$ cat src/rtl/integer_emitter.sv
// ============================================================================
// integer_emitter: binary integer to decimal ASCII stream (MSD first, ' ' end).
// Optional signed mode: define INTEGER_EMITTER_SIGN_EN.  Revision: 1.0
// ============================================================================
`default_nettype none

module integer_emitter #(
    parameter int VALUE_WIDTH = 16,
    parameter int MAX_DIGITS  = 5,
    parameter int CHAR_WIDTH  = 8
) (
    input  logic                   clock,
    input  logic                   resetn,
    input  logic                   state_enable,
    input  logic [VALUE_WIDTH-1:0] value,
    input  logic                   char_ready,
    output logic [CHAR_WIDTH-1:0]  char,
    output logic                   char_valid,
    output logic                   has_finished,
    output logic                   busy
);

    localparam int BCD_W   = 4 * MAX_DIGITS;
    localparam int IDX_W   = (MAX_DIGITS > 1) ? $clog2(MAX_DIGITS) : 1;
    localparam int COUNT_W = $clog2(VALUE_WIDTH + 1);

    localparam logic [CHAR_WIDTH-1:0] DIGIT_BASE = CHAR_WIDTH'(8'h30);
    localparam logic [CHAR_WIDTH-1:0] SPACE_CHAR = CHAR_WIDTH'(8'h20);
    localparam logic [CHAR_WIDTH-1:0] MINUS_CHAR = CHAR_WIDTH'(8'h2D);

    typedef enum logic [2:0] {
        S_IDLE    = 3'd0,
        S_CONVERT = 3'd1,
        S_EMIT    = 3'd2,
        S_TERM    = 3'd3,
        S_DONE    = 3'd4
    } state_t;

    state_t                  state, state_nx;
    logic [VALUE_WIDTH-1:0]  shift_reg, shift_nx;
    logic [BCD_W-1:0]        bcd, bcd_nx;
    logic [COUNT_W-1:0]      count, count_nx;
    logic [IDX_W-1:0]        idx, idx_nx;
    logic                    neg, neg_nx;
    logic [CHAR_WIDTH-1:0]   char_nx;
    logic                    valid_nx;
    logic                    finished_nx;

    logic [BCD_W-1:0]        bcd_adj;
    logic [IDX_W-1:0]        msb_idx;
    logic [IDX_W-1:0]        idx_dec;
    logic [3:0]              cur_nib, msb_nib, next_nib;
    logic                    capture_neg;
    logic [VALUE_WIDTH-1:0]  capture_mag;
    logic                    transfer;

    function automatic logic [CHAR_WIDTH-1:0] digit_char(input logic [3:0] d);
        return DIGIT_BASE + CHAR_WIDTH'(d);
    endfunction

`ifdef INTEGER_EMITTER_SIGN_EN
    // Magnitude taken as unsigned so the most negative value is representable.
    assign capture_neg = value[VALUE_WIDTH-1];
    assign capture_mag = capture_neg ? (~value + VALUE_WIDTH'(1)) : value;
`else
    assign capture_neg = 1'b0;
    assign capture_mag = value;
`endif

    always_comb begin
        bcd_adj = bcd;
        for (int i = 0; i < MAX_DIGITS; i++) begin
            if (bcd[i*4 +: 4] >= 4'd5) begin
                bcd_adj[i*4 +: 4] = bcd[i*4 +: 4] + 4'd3;
            end
        end
    end

    // Highest nonzero nibble; an all-zero buffer yields index 0 so a lone '0' is emitted.
    always_comb begin
        msb_idx = '0;
        for (int i = 0; i < MAX_DIGITS; i++) begin
            if (bcd[i*4 +: 4] != 4'd0) begin
                msb_idx = IDX_W'(i);
            end
        end
    end

    assign idx_dec  = idx - IDX_W'(1);
    assign cur_nib  = bcd[int'(idx) * 4 +: 4];
    assign msb_nib  = bcd[int'(msb_idx) * 4 +: 4];
    assign next_nib = bcd[int'(idx_dec) * 4 +: 4];
    assign transfer = char_valid && char_ready;
    assign busy     = (state == S_CONVERT) || (state == S_EMIT) || (state == S_TERM);

    always_comb begin
        state_nx    = state;
        shift_nx    = shift_reg;
        bcd_nx      = bcd;
        count_nx    = count;
        idx_nx      = idx;
        neg_nx      = neg;
        char_nx     = char;
        valid_nx    = char_valid;
        finished_nx = has_finished;

        if (!state_enable) begin
            // Abort wins over any simultaneous transfer.
            state_nx    = S_IDLE;
            char_nx     = '0;
            valid_nx    = 1'b0;
            finished_nx = 1'b0;
        end else begin
            case (state)
                S_IDLE: begin
                    shift_nx = capture_mag;
                    neg_nx   = capture_neg;
                    bcd_nx   = '0;
                    count_nx = COUNT_W'(VALUE_WIDTH);
                    state_nx = S_CONVERT;
                end
                S_CONVERT: begin
                    if (count == '0) begin
                        state_nx = S_EMIT;
                        idx_nx   = msb_idx;
                        valid_nx = 1'b1;
                        char_nx  = neg ? MINUS_CHAR : digit_char(msb_nib);
                    end else begin
                        bcd_nx   = {bcd_adj[BCD_W-2:0], shift_reg[VALUE_WIDTH-1]};
                        shift_nx = {shift_reg[VALUE_WIDTH-2:0], 1'b0};
                        count_nx = count - COUNT_W'(1);
                    end
                end
                S_EMIT: begin
                    if (transfer) begin
                        if (neg) begin
                            neg_nx  = 1'b0;
                            char_nx = digit_char(cur_nib);
                        end else if (idx == '0) begin
                            state_nx = S_TERM;
                            char_nx  = SPACE_CHAR;
                        end else begin
                            idx_nx  = idx_dec;
                            char_nx = digit_char(next_nib);
                        end
                    end
                end
                S_TERM: begin
                    if (transfer) begin
                        state_nx    = S_DONE;
                        char_nx     = '0;
                        valid_nx    = 1'b0;
                        finished_nx = 1'b1;
                    end
                end
                S_DONE: begin
                    state_nx = S_DONE;
                end
                default: begin
                    state_nx    = S_IDLE;
                    char_nx     = '0;
                    valid_nx    = 1'b0;
                    finished_nx = 1'b0;
                end
            endcase
        end
    end

    always_ff @(posedge clock or negedge resetn) begin
        if (!resetn) begin
            state        <= S_IDLE;
            shift_reg    <= '0;
            bcd          <= '0;
            count        <= '0;
            idx          <= '0;
            neg          <= 1'b0;
            char         <= '0;
            char_valid   <= 1'b0;
            has_finished <= 1'b0;
        end else begin
            state        <= state_nx;
            shift_reg    <= shift_nx;
            bcd          <= bcd_nx;
            count        <= count_nx;
            idx          <= idx_nx;
            neg          <= neg_nx;
            char         <= char_nx;
            char_valid   <= valid_nx;
            has_finished <= finished_nx;
        end
    end

endmodule

`default_nettype wire
$ cat config.mk
export PLATFORM = ihp-sg13g2
export DESIGN_NAME = integer_emitter
export DESIGN_NICKNAME = d
export VERILOG_FILES = /design/src/rtl/integer_emitter.sv
export SDC_FILE = /design/constraint.sdc
export NUM_CORES = 1
export LEC_CHECK = 0
export BUFFER_PORTS_ARGS = -buffer_cell sg13g2_buf_2
export CORE_MARGIN = 20
export CORE_UTILIZATION = 35
export CTS_BUF_LIST = sg13g2_buf_16
export CTS_CLUSTER_SIZE = 6
export DETAILED_ROUTE_END_ITERATION = 10
export GPL_TIMING_DRIVEN = 0
export PLACE_DENSITY = 0.62
export SLEW_MARGIN = 20
export SYNTH_ARGS = -nofsm -noshare
export SYNTH_HDL_FRONTEND = slang
export SYNTH_SLANG_ARGS = --single-unit
$ cat constraint.sdc
create_clock -name clock -period 3.3 [get_ports clock]
set_input_delay 0.66 -clock clock [delete_from_list [all_inputs] [get_ports clock]]
set_output_delay 0.66 -clock clock [all_outputs]
set_load 0.01 [all_outputs]
==> results of run 1 <==
==> final cells by class <==
type / count / share of cell area
Tie cell: 2 / 0.00208
Sequential cell: 55 / 0.387
Timing Repair Buffer: 63 / 0.0729
Buffer: 32 / 0.0518
Clock inverter: 1 / 0.000781
Inverter: 22 / 0.0172
Clock buffer: 9 / 0.0586
Multi-Input combinational cell: 263 / 0.410
==> metal layers <==
metal / GRT usage / share of wire / up-vias
Metal1: - / - / 1504
Metal2: 0.144 / 0.53 / 1340
Metal4: 0 / 0.019 / 0
Metal3: 0.0933 / 0.45 / 58
Metal5: 0 / 0 / -
==> cell families after synthesis <==
family          after synthesis  synth area share
compound gates               95             0.159
buf+inv                      54            0.0797
mux                          35             0.112
xor+xnor                      4           0.00962
other cells                   1           0.00120
simple gates                129             0.193
flops                        55             0.446
==> where the power goes <==
| group | internal (mW) | switching, mW |
|---|---|---|
| sequential | 1.17 | 0.0813 |
| combinational | 0.358 | 0.347 |
| clock | 0.397 | 0.191 |
==> worst max-delay path, cell delays in order <==
cell	delay (ps)
buf_2	70
buf_8	70
buf_1	150
nand3_1	110
buf_2	90
buf_1	160
nor2_1	100
buf_2	110
buf_1	190
nand2_1	120
o21ai_1	100
==> metrics by stage <==
step | worst slack [ps] | utilization | hold WS, ps
final | 1390 | 0.414 | 285
after global placement | 1540 | 0.374 | 275
after global routing | 1270 | 0.414 | 315
after CTS | 1420 | 0.414 | 285
after floorplan | 1800 | - | 262
after detailed placement | 1240 | 0.389 | 279
==> placed cells by master, fill, tap and decap left out, types with 9 or more instances in the layout <==
cell / Yosys / final
a21o_1: 9 / 9
a21oi_1: 24 / 24
a22oi_1: 20 / 20
buf_1: 20 / 55
buf_16: 0 / 9
buf_2: 4 / 32
dfrbpq_1: 55 / 55
inv_1: 22 / 23
mux2_1: 33 / 33
nand2_1: 27 / 27
nand3_1: 11 / 11
nor2_1: 26 / 26
nor2b_1: 13 / 13
nor4_1: 11 / 11
o21ai_1: 37 / 37
==> how the worst max path moves through the flow <==
stage	slack, ps	from	end
global route	1270	state_enable	bcd[15]
finish	1390	state_enable	count[1]
CTS	1420	state_enable	count[1]
global placement	1540	state_enable	idx[2]
detailed placement	1240	state_enable	count[1]
floorplan	1800	state_enable	idx[2]
==> flow_metrics.py, run 1 <==
metrics = {
    "floorplanning": {
        "start_util": 0.358,
        "die_h_um": 171,
        "placementRows": 34,
        "design.die.area_sq_um": 29400,
        "coreArea_sq_um": 16800,
        "floorplan.io_pins": 31,
        "chipWidth_um": 171,
        "nWellTaps": 0,
    },
    "yosys": {
        "syn-cell-area_sq_um": 6040,
        "netlist_instances": 373,
        "post-synth-top-area-fraction": 0.446,
        "count_of_different_cell_masters_after_synthesis": 33,
        "most_used_standard_cell_by_instance_count_after_synthesis": "dfrbpq_1",
        "synth-seq-cells": 55,
        "ys.flop_type": "dfrbpq_1",
        "post_synth_most_frequent_cells": "dfrbpq_1, o21ai_1, mux2_1",
        "ys_warnings": 1,
        "synthesis.area_per_instance_sq_um": 16.2,
        "cell_type_contributing_the_most_total_cell_area_after_synthesis": "dfrbpq_1",
        "synth.top_cells.by_area": "dfrbpq_1, mux2_1, o21ai_1",
        "seq_area_frac_synth": 0.446,
    },
    "worst_setup_path": {
        "critical_path_peak_fanout": 8,
        "cp_data_arrival_time_ps": 1940,
        "r2r_setup_slack_ps": 1610,
        "r2r_end": "shift_reg[13]",
        "critical_path.reg2reg.startpoint": "state[1]",
        "timing.critical_path.required_ps": 3330,
        "worst_setup_path_start_kind": "input pin",
        "r2r_cells": 10,
        "timing.critical_path.to_type": "flip-flop",
        "worstSetupPathType": "input pin to flip-flop",
    },
    "min_path": {
        "whs_path_depth": 2,
        "hp_start": "shift_reg[0]",
        "holdPathEnd": "shift_reg[0]",
        "hp-class": "flip-flop to flip-flop",
    },
    "clocking": {
        "clock_tree.htree_level_count": 3,
        "cells_resized_by_post_cts_repair": 0,
        "clock_pin_slew_on_the_worst_setup_and_hold_paths_ps": 20,
        "worstSkewPairLatency_ps": 160,
        "cts_buffer_count": 9,
        "ctsHoldBuffers": 0,
        "tritoncts": "built",
        "cts.sinks": 55,
        "root_buffer": "buf_16",
        "clock_tree.buffer_depth": 2,
        "cts.repair_timing.setup_buffer_count": 0,
    },
    "cells_and_area": {
        "final-seq-area_sq_um": 2690,
        "number_of_antenna_repair_diodes": 0,
        "stdcell_area_sq_um": 6970,
        "finish.net_count": 468,
        "final.fill_count": 1048,
        "post_route_cells_drive_above_1_share": 0.116,
        "final_cell_count_no_fill": 447,
        "flow.area_growth_from_synthesis_pct": 15.4,
        "largest_register_ffs": 20,
        "multiInputGateArea_sq_um": 2850,
    },
    "sta": {
        "pins_over_their_fanout_limit": 0,
        "slew_violations": 0,
        "finalCriticalPeriod_ps": 1910,
        "report.final.setup_viol": 0,
        "timing_worst_slew_pin_value_ps": 526,
        "timing.clock.skew_ps": 3.47,
        "fmax_mhz": 524,
        "fin_setup_tns_ps": 0,
        "rsz_0062_raised_after_global_routing": "false",
        "remaining_max_slew_budget_at_the_tightest_pin": 0.790,
        "final_min_period_over_clock_period": 0.579,
        "hold_viol": 0,
    },
    "routing": {
        "drc": 0,
        "via_count": 2902,
        "metal3RoutedLength_um": 5340,
        "postRouteAntennaNets": 0,
        "detail_route.wirelength_um": 11900,
        "routed_wire_length_per_instance_um": 26.7,
        "detail_route.vias_per_cell": 6.49,
        "initialDrtViolationCount": 182,
        "metal4RoutedLength_um": 224,
        "drt_pre_antenna_iters": 4,
        "wl_metal2_um": 6360,
    },
    "global_route": {
        "grt-ovfl-total": 0,
        "grt_first_pass_wirelength_um": 19300,
        "gr-usage-all-layers": 0.0578,
        "number_of_antenna_violations_at_the_first_check_in_global_routing": 0,
        "first_global_vias": 3031,
        "grt_max_degree": 9,
    },
    "outcome": {
        "outcome": "finished clean",
    },
    "power": {
        "power.density_cell_area_nw_per_um2": 365,
        "fin_total_pwr_mw": 2.54,
        "leakage_power_nw": 657,
        "vdd_ir_drop_max_mv": 4.38,
    },
    "job": {
        "drv_cap": 0,
    },
    "placed_design": {
        "place.port_buffers": 28,
        "dp.final_hpwl_um": 9240,
        "post_dp_cell_area_sq_um": 6550,
        "routabilityCongestion": 0.464,
        "place.detailed.instances": 437,
    },
}
No activity file was read; power rests on OpenSTA's default activity.
==> inputs of run 2 (changes only) <==
--- a/config.mk
+++ b/config.mk
@@ -12,7 +12,7 @@
 export CTS_CLUSTER_SIZE = 6
 export DETAILED_ROUTE_END_ITERATION = 10
 export GPL_TIMING_DRIVEN = 0
-export PLACE_DENSITY = 0.62
+export PLACE_DENSITY = 0.64
 export SLEW_MARGIN = 20
 export SYNTH_ARGS = -nofsm -noshare
 export SYNTH_HDL_FRONTEND = slang
==> constraint.sdc (replaced) <==
create_clock -name clock -period 1.74 [get_ports clock]
set_input_delay 0.348 -clock clock [delete_from_list [all_inputs] [get_ports clock]]
set_output_delay 0.348 -clock clock [all_outputs]
set_load 0.01 [all_outputs]
==> flow_metrics.py, run 2 (synthesis gave the netlist of run 1 again) <==
metrics = {
    "clocking": {
        "ctsHoldBuffers": 0,
        "cts_buffer_count": 9,
        "cts.repair_timing.setup_buffer_count": 0,
        "clock_tree.htree_level_count": 3,
        "cells_resized_by_post_cts_repair": 0,
        "worstSkewPairLatency_ps": 160,
        "cts.sinks": 55,
        "clock_tree.buffer_depth": 2,
        "clock_pin_slew_on_the_worst_setup_and_hold_paths_ps": 20,
        "root_buffer": "buf_16",
        "tritoncts": "built",
    },
    "sta": {
        "fmax_mhz": 626,
        "hold_viol": 0,
        "timing_worst_slew_pin_value_ps": 502,
        "finalCriticalPeriod_ps": 1600,
        "remaining_max_slew_budget_at_the_tightest_pin": 0.800,
        "pins_over_their_fanout_limit": 0,
        "final_min_period_over_clock_period": 0.918,
        "timing.clock.skew_ps": 3.12,
        "slew_violations": 0,
        "rsz_0062_raised_after_global_routing": "false",
        "report.final.setup_viol": 0,
        "postLayoutSetupSlackWorst_ps": 143,
    },
    "worst_setup_path": {
        "critical_path.cell_chain": "buf_8, buf_1, nor2_2, nand2_1, buf_2, buf_1, buf_2, buf_2, mux2_1, mux2_1",
        "r2r_setup_slack_ps": 140,
        "timing.critical_path.required_ps": 1780,
        "cpMostUsedCell": "buf_2",
        "critical_path.reg2reg.startpoint": "state[1]",
        "worstSetupPathType": "flip-flop to flip-flop",
        "timing.critical_path.to_type": "flip-flop",
        "worst_setup_path_start_kind": "flip-flop",
        "critical_path_peak_fanout": 8,
        "cp_data_arrival_time_ps": 1640,
        "r2r_cells": 10,
        "worst_path_largest_cell_delay_ps": 200,
        "r2r_end": "shift_reg[12]",
        "crit_slowest_cell": "buf_1",
    },
    "placed_design": {
        "pre_cts_slack_ps": -34.3,
        "post_dp_cell_area_sq_um": 6550,
        "dp.final_hpwl_um": 9190,
        "routabilityCongestion": 0.460,
        "place.port_buffers": 28,
    },
    "routing": {
        "metal3RoutedLength_um": 5150,
        "dr.max_layer_used": "Metal4",
        "wl_metal2_um": 6410,
        "detail_route.wirelength_um": 11800,
        "metal4RoutedLength_um": 265,
        "drc": 0,
        "via_count": 2831,
        "drt_pre_antenna_iters": 4,
        "initialDrtViolationCount": 135,
        "detail_route.vias_per_cell": 6.33,
        "routed_wire_length_per_instance_um": 26.5,
        "postRouteAntennaNets": 0,
    },
    "floorplanning": {
        "coreArea_sq_um": 16800,
        "placementRows": 34,
        "nWellTaps": 0,
        "design.die.area_sq_um": 29400,
        "floorplan.io_pins": 31,
        "start_util": 0.358,
        "chipWidth_um": 171,
        "die_h_um": 171,
    },
    "outcome": {
        "outcome": "finished clean",
    },
    "cells_and_area": {
        "stdcell_area_sq_um": 6970,
        "post_route_cells_drive_above_1_share": 0.125,
        "final_core_density": 0.414,
        "final.fill_count": 1039,
        "finish.net_count": 468,
        "number_of_antenna_repair_diodes": 0,
        "flow.area_growth_from_synthesis_pct": 15.5,
        "final_common_cell": "dfrbpq_1",
        "layout.cells.most_common_list": "dfrbpq_1, buf_1, o21ai_1",
        "largest_register_ffs": 20,
    },
    "global_route": {
        "gr-usage-all-layers": 0.0567,
        "grt_max_degree": 9,
        "grt_first_pass_wirelength_um": 18800,
        "number_of_antenna_violations_at_the_first_check_in_global_routing": 0,
        "first_global_vias": 2908,
        "grt-ovfl-total": 0,
    },
    "min_path": {
        "hp_start": "char[5]",
        "whs_path_depth": 2,
        "hp-class": "flip-flop to flip-flop",
        "holdPathEnd": "char[5]",
    },
    "power": {
        "leakage_power_nw": 657,
        "power.density_cell_area_nw_per_um2": 692,
        "vdd_ir_drop_max_mv": 8.07,
        "fin_total_pwr_mw": 4.83,
    },
    "job": {
        "drv_cap": 0,
    },
}
-- run 2: worst max-delay path by stage --
stage                       startpoint            end  slack [ps]  cells past startpoint
after detailed placement  state_enable        bcd[15]         -30                     11
after global routing          state[1]        bcd[15]           4                     11
final                         state[1]  shift_reg[12]         140                     10
after CTS                     state[1]  shift_reg[12]          60                     10
after floorplan           state_enable         idx[2]         560                      6
after global placement    state_enable         idx[2]         280                      7
-- run 2: critical path: cells and delay by family, from the launching register on --
kind | cells | cell delay [ps]
muxes | 2 | 300
buffers and inverters | 6 | 810
DFF | 1 | 180
and+or+nand+nor | 2 | 160
-- run 2: metrics by stage --
| stage | setup TNS [ps] | hold slack (ps) | std cells |
|---|---|---|---|
| detailed placement | -94.5 | 279 | 437 |
| global route | 0 | 302 | 447 |
| global placement | 0 | 272 | 402 |
| CTS | 0 | 288 | 447 |
| finish | 0 | 282 | 447 |
| floorplan | 0 | 262 | 374 |
-- run 2: cell type report --
type,count,area [sq um],share of cell area
Clock inverter,1,5.44,0.000781
Timing Repair Buffer,63,515,0.0739
Sequential cell,55,2690,0.386
Inverter,22,120,0.0172
Clock buffer,9,408,0.0585
Multi-Input combinational cell,263,2850,0.409
Buffer,32,361,0.0518
Tie cell,2,14.5,0.00208
-- run 2: layer usage --
| layer | vias to the layer above | global-route usage |
|---|---|---|
| Metal5 | - | 0 |
| Metal4 | 0 | 0.000315 |
| Metal3 | 50 | 0.0863 |
| Metal2 | 1271 | 0.147 |
| Metal1 | 1510 | - |
-- run 2: report_power, final --
group          internal, mW  total [mW]  switching (mW)
registers              2.22        2.38           0.160
logic                 0.687        1.33           0.646
clock network         0.753        1.12           0.362
==> inputs of run 3 (changes only) <==
--- a/config.mk
+++ b/config.mk
@@ -7,12 +7,12 @@
 export LEC_CHECK = 0
 export BUFFER_PORTS_ARGS = -buffer_cell sg13g2_buf_2
 export CORE_MARGIN = 20
-export CORE_UTILIZATION = 35
+export CORE_UTILIZATION = 54
 export CTS_BUF_LIST = sg13g2_buf_16
 export CTS_CLUSTER_SIZE = 6
 export DETAILED_ROUTE_END_ITERATION = 10
 export GPL_TIMING_DRIVEN = 0
-export PLACE_DENSITY = 0.64
+export PLACE_DENSITY = 0.88
 export SLEW_MARGIN = 20
 export SYNTH_ARGS = -nofsm -noshare
 export SYNTH_HDL_FRONTEND = slang
==> flow_metrics.py, run 3 (synthesis gave the netlist of run 1 again) <==
metrics = {
    "cells_and_area": {
        "finish.net_count": 469,
        "final_cell_count_no_fill": 448,
        "final_common_cell": "dfrbpq_1",
        "number_of_antenna_repair_diodes": 0,
        "largest_register_ffs": 20,
        "post_route_cells_drive_above_1_share": 0.123,
        "layout.cells.most_common_list": "dfrbpq_1, buf_1, o21ai_1",
        "flow.area_growth_from_synthesis_pct": 15.6,
        "stdcell_area_sq_um": 6980,
    },
    "floorplanning": {
        "start_util": 0.563,
        "die_h_um": 146,
        "floorplan.io_pins": 31,
        "placementRows": 27,
        "design.die.area_sq_um": 21200,
        "coreArea_sq_um": 10700,
        "nWellTaps": 0,
        "chipWidth_um": 146,
    },
    "sta": {
        "finalCriticalPeriod_ps": 1600,
        "fmax_mhz": 624,
        "timing_worst_slew_pin_value_ps": 592,
        "pins_over_their_fanout_limit": 0,
        "slew_violations": 0,
        "hold_viol": 0,
        "remaining_max_slew_budget_at_the_tightest_pin": 0.764,
        "final_min_period_over_clock_period": 0.922,
        "rsz_0062_raised_after_global_routing": "false",
        "timing.clock.skew_ps": 3.55,
        "report.final.setup_viol": 0,
        "postLayoutSetupSlackWorst_ps": 136,
        "fin_setup_tns_ps": 0,
    },
    "routing": {
        "drc": 0,
        "metal3RoutedLength_um": 5070,
        "postRouteAntennaNets": 0,
        "metal4RoutedLength_um": 862,
        "via_count": 3007,
        "detail_route.wirelength_um": 11600,
        "wl_metal2_um": 5680,
        "routed_wire_length_per_instance_um": 25.9,
        "detail_route.vias_per_cell": 6.71,
        "initialDrtViolationCount": 227,
        "drt_pre_antenna_iters": 4,
    },
    "worst_setup_path": {
        "worst_setup_path_start_kind": "flip-flop",
        "cpMostUsedCell": "buf_2",
        "critical_path.top_delay_family": "buffers and inverters",
        "critPathBufInv": 6,
        "timing.critical_path.to_type": "flip-flop",
        "timing.critical_path.required_ps": 1780,
        "worst_path_largest_cell_delay_ps": 180,
        "crit_slowest_cell": "dfrbpq_1",
        "worstSetupPathType": "flip-flop to flip-flop",
        "cp_data_arrival_time_ps": 1650,
        "critical_path_peak_fanout": 8,
        "critical_path.cell_chain": "buf_8, buf_1, nor2_2, nand3_1, buf_2, buf_1, nor2_1, buf_2, buf_2, nor2_1, mux2_1",
    },
    "clocking": {
        "clock_tree.htree_level_count": 3,
        "root_buffer": "buf_16",
        "cts_buffer_count": 9,
        "cts.sinks": 55,
        "clock_tree.buffer_depth": 2,
        "worstSkewPairLatency_ps": 160,
        "tritoncts": "built",
        "cts.repair_timing.setup_buffer_count": 0,
        "cells_resized_by_post_cts_repair": 0,
        "ctsHoldBuffers": 0,
        "clock_pin_slew_on_the_worst_setup_and_hold_paths_ps": 20,
    },
    "placed_design": {
        "place.port_buffers": 28,
        "routabilityCongestion": 0.485,
        "place.detailed.instances": 438,
        "pre_cts_slack_ps": -56.6,
        "post_dp_cell_area_sq_um": 6560,
        "dp.final_hpwl_um": 8960,
    },
    "power": {
        "fin_total_pwr_mw": 4.83,
        "vdd_ir_drop_max_mv": 16.0,
        "power.density_cell_area_nw_per_um2": 692,
        "leakage_power_nw": 287,
    },
    "outcome": {
        "outcome": "finished clean",
    },
    "global_route": {
        "first_global_vias": 2969,
        "grt-ovfl-total": 0,
        "gr-usage-all-layers": 0.0755,
        "grt_max_degree": 9,
        "grt_first_pass_wirelength_um": 18700,
        "number_of_antenna_violations_at_the_first_check_in_global_routing": 0,
    },
    "job": {
        "drv_cap": 0,
    },
    "min_path": {
        "hp-class": "flip-flop to flip-flop",
    },
}
run 3: cell types whose count changed in the layout (fill, tap and decap cells not counted), sizes merged:
cell | before | now
buf | 104 | 105
run 3: stage by stage:
step	utilization	hold slack (ps)
finish	0.650	286
global route	0.650	319
CTS	0.650	290
detailed placement	0.611	280
global placement	0.587	274
floorplan	-	262
run 3: report_power, final:
part / total, mW / switching (mW) / internal (mW)
Sequential: 2.37 / 0.155 / 2.22
Combinational: 1.35 / 0.663 / 0.685
Clock: 1.11 / 0.356 / 0.753
run 3: path summary, 6_finish.rpt:
check | start | endpoint | slack, ps | cells after the start
max | state[1] | state[0] | 140 | 11
min | char[5] | char[5] | 290 | 2
max reg2reg | state[1] | state[0] | 140 | 11
min reg2reg | char[5] | char[5] | 290 | 2
max in group asynchronous | resetn | shift_reg[12] | 630 | 4
min in group asynchronous | resetn | bcd[11] | 520 | 2
run 3: layout make-up:
cell class	instances	area, sq um
Clock inverter	1	5.44
Clock buffer	9	408
Tie cell	2	14.5
Sequential cell	55	2690
Inverter	22	120
Buffer	32	361
Timing Repair Buffer	64	521
Fill cell	503	3750
Multi-Input combinational cell	263	2850
run 3: routing by layer:
layer / vias up / track usage / part of all wire
Metal4: 0 / 0.00238 / 0.074
Metal1: 1510 / - / -
Metal3: 127 / 0.114 / 0.44
Metal5: - / 0 / 0
Metal2: 1370 / 0.195 / 0.49
run 3: worst min-delay path, delay by kind of cell, from the launching register on:
family	cells	cell delay, ps
AO/OA/AOI/OAI	1	50
buffers and inverters	1	30
flip-flops	1	170
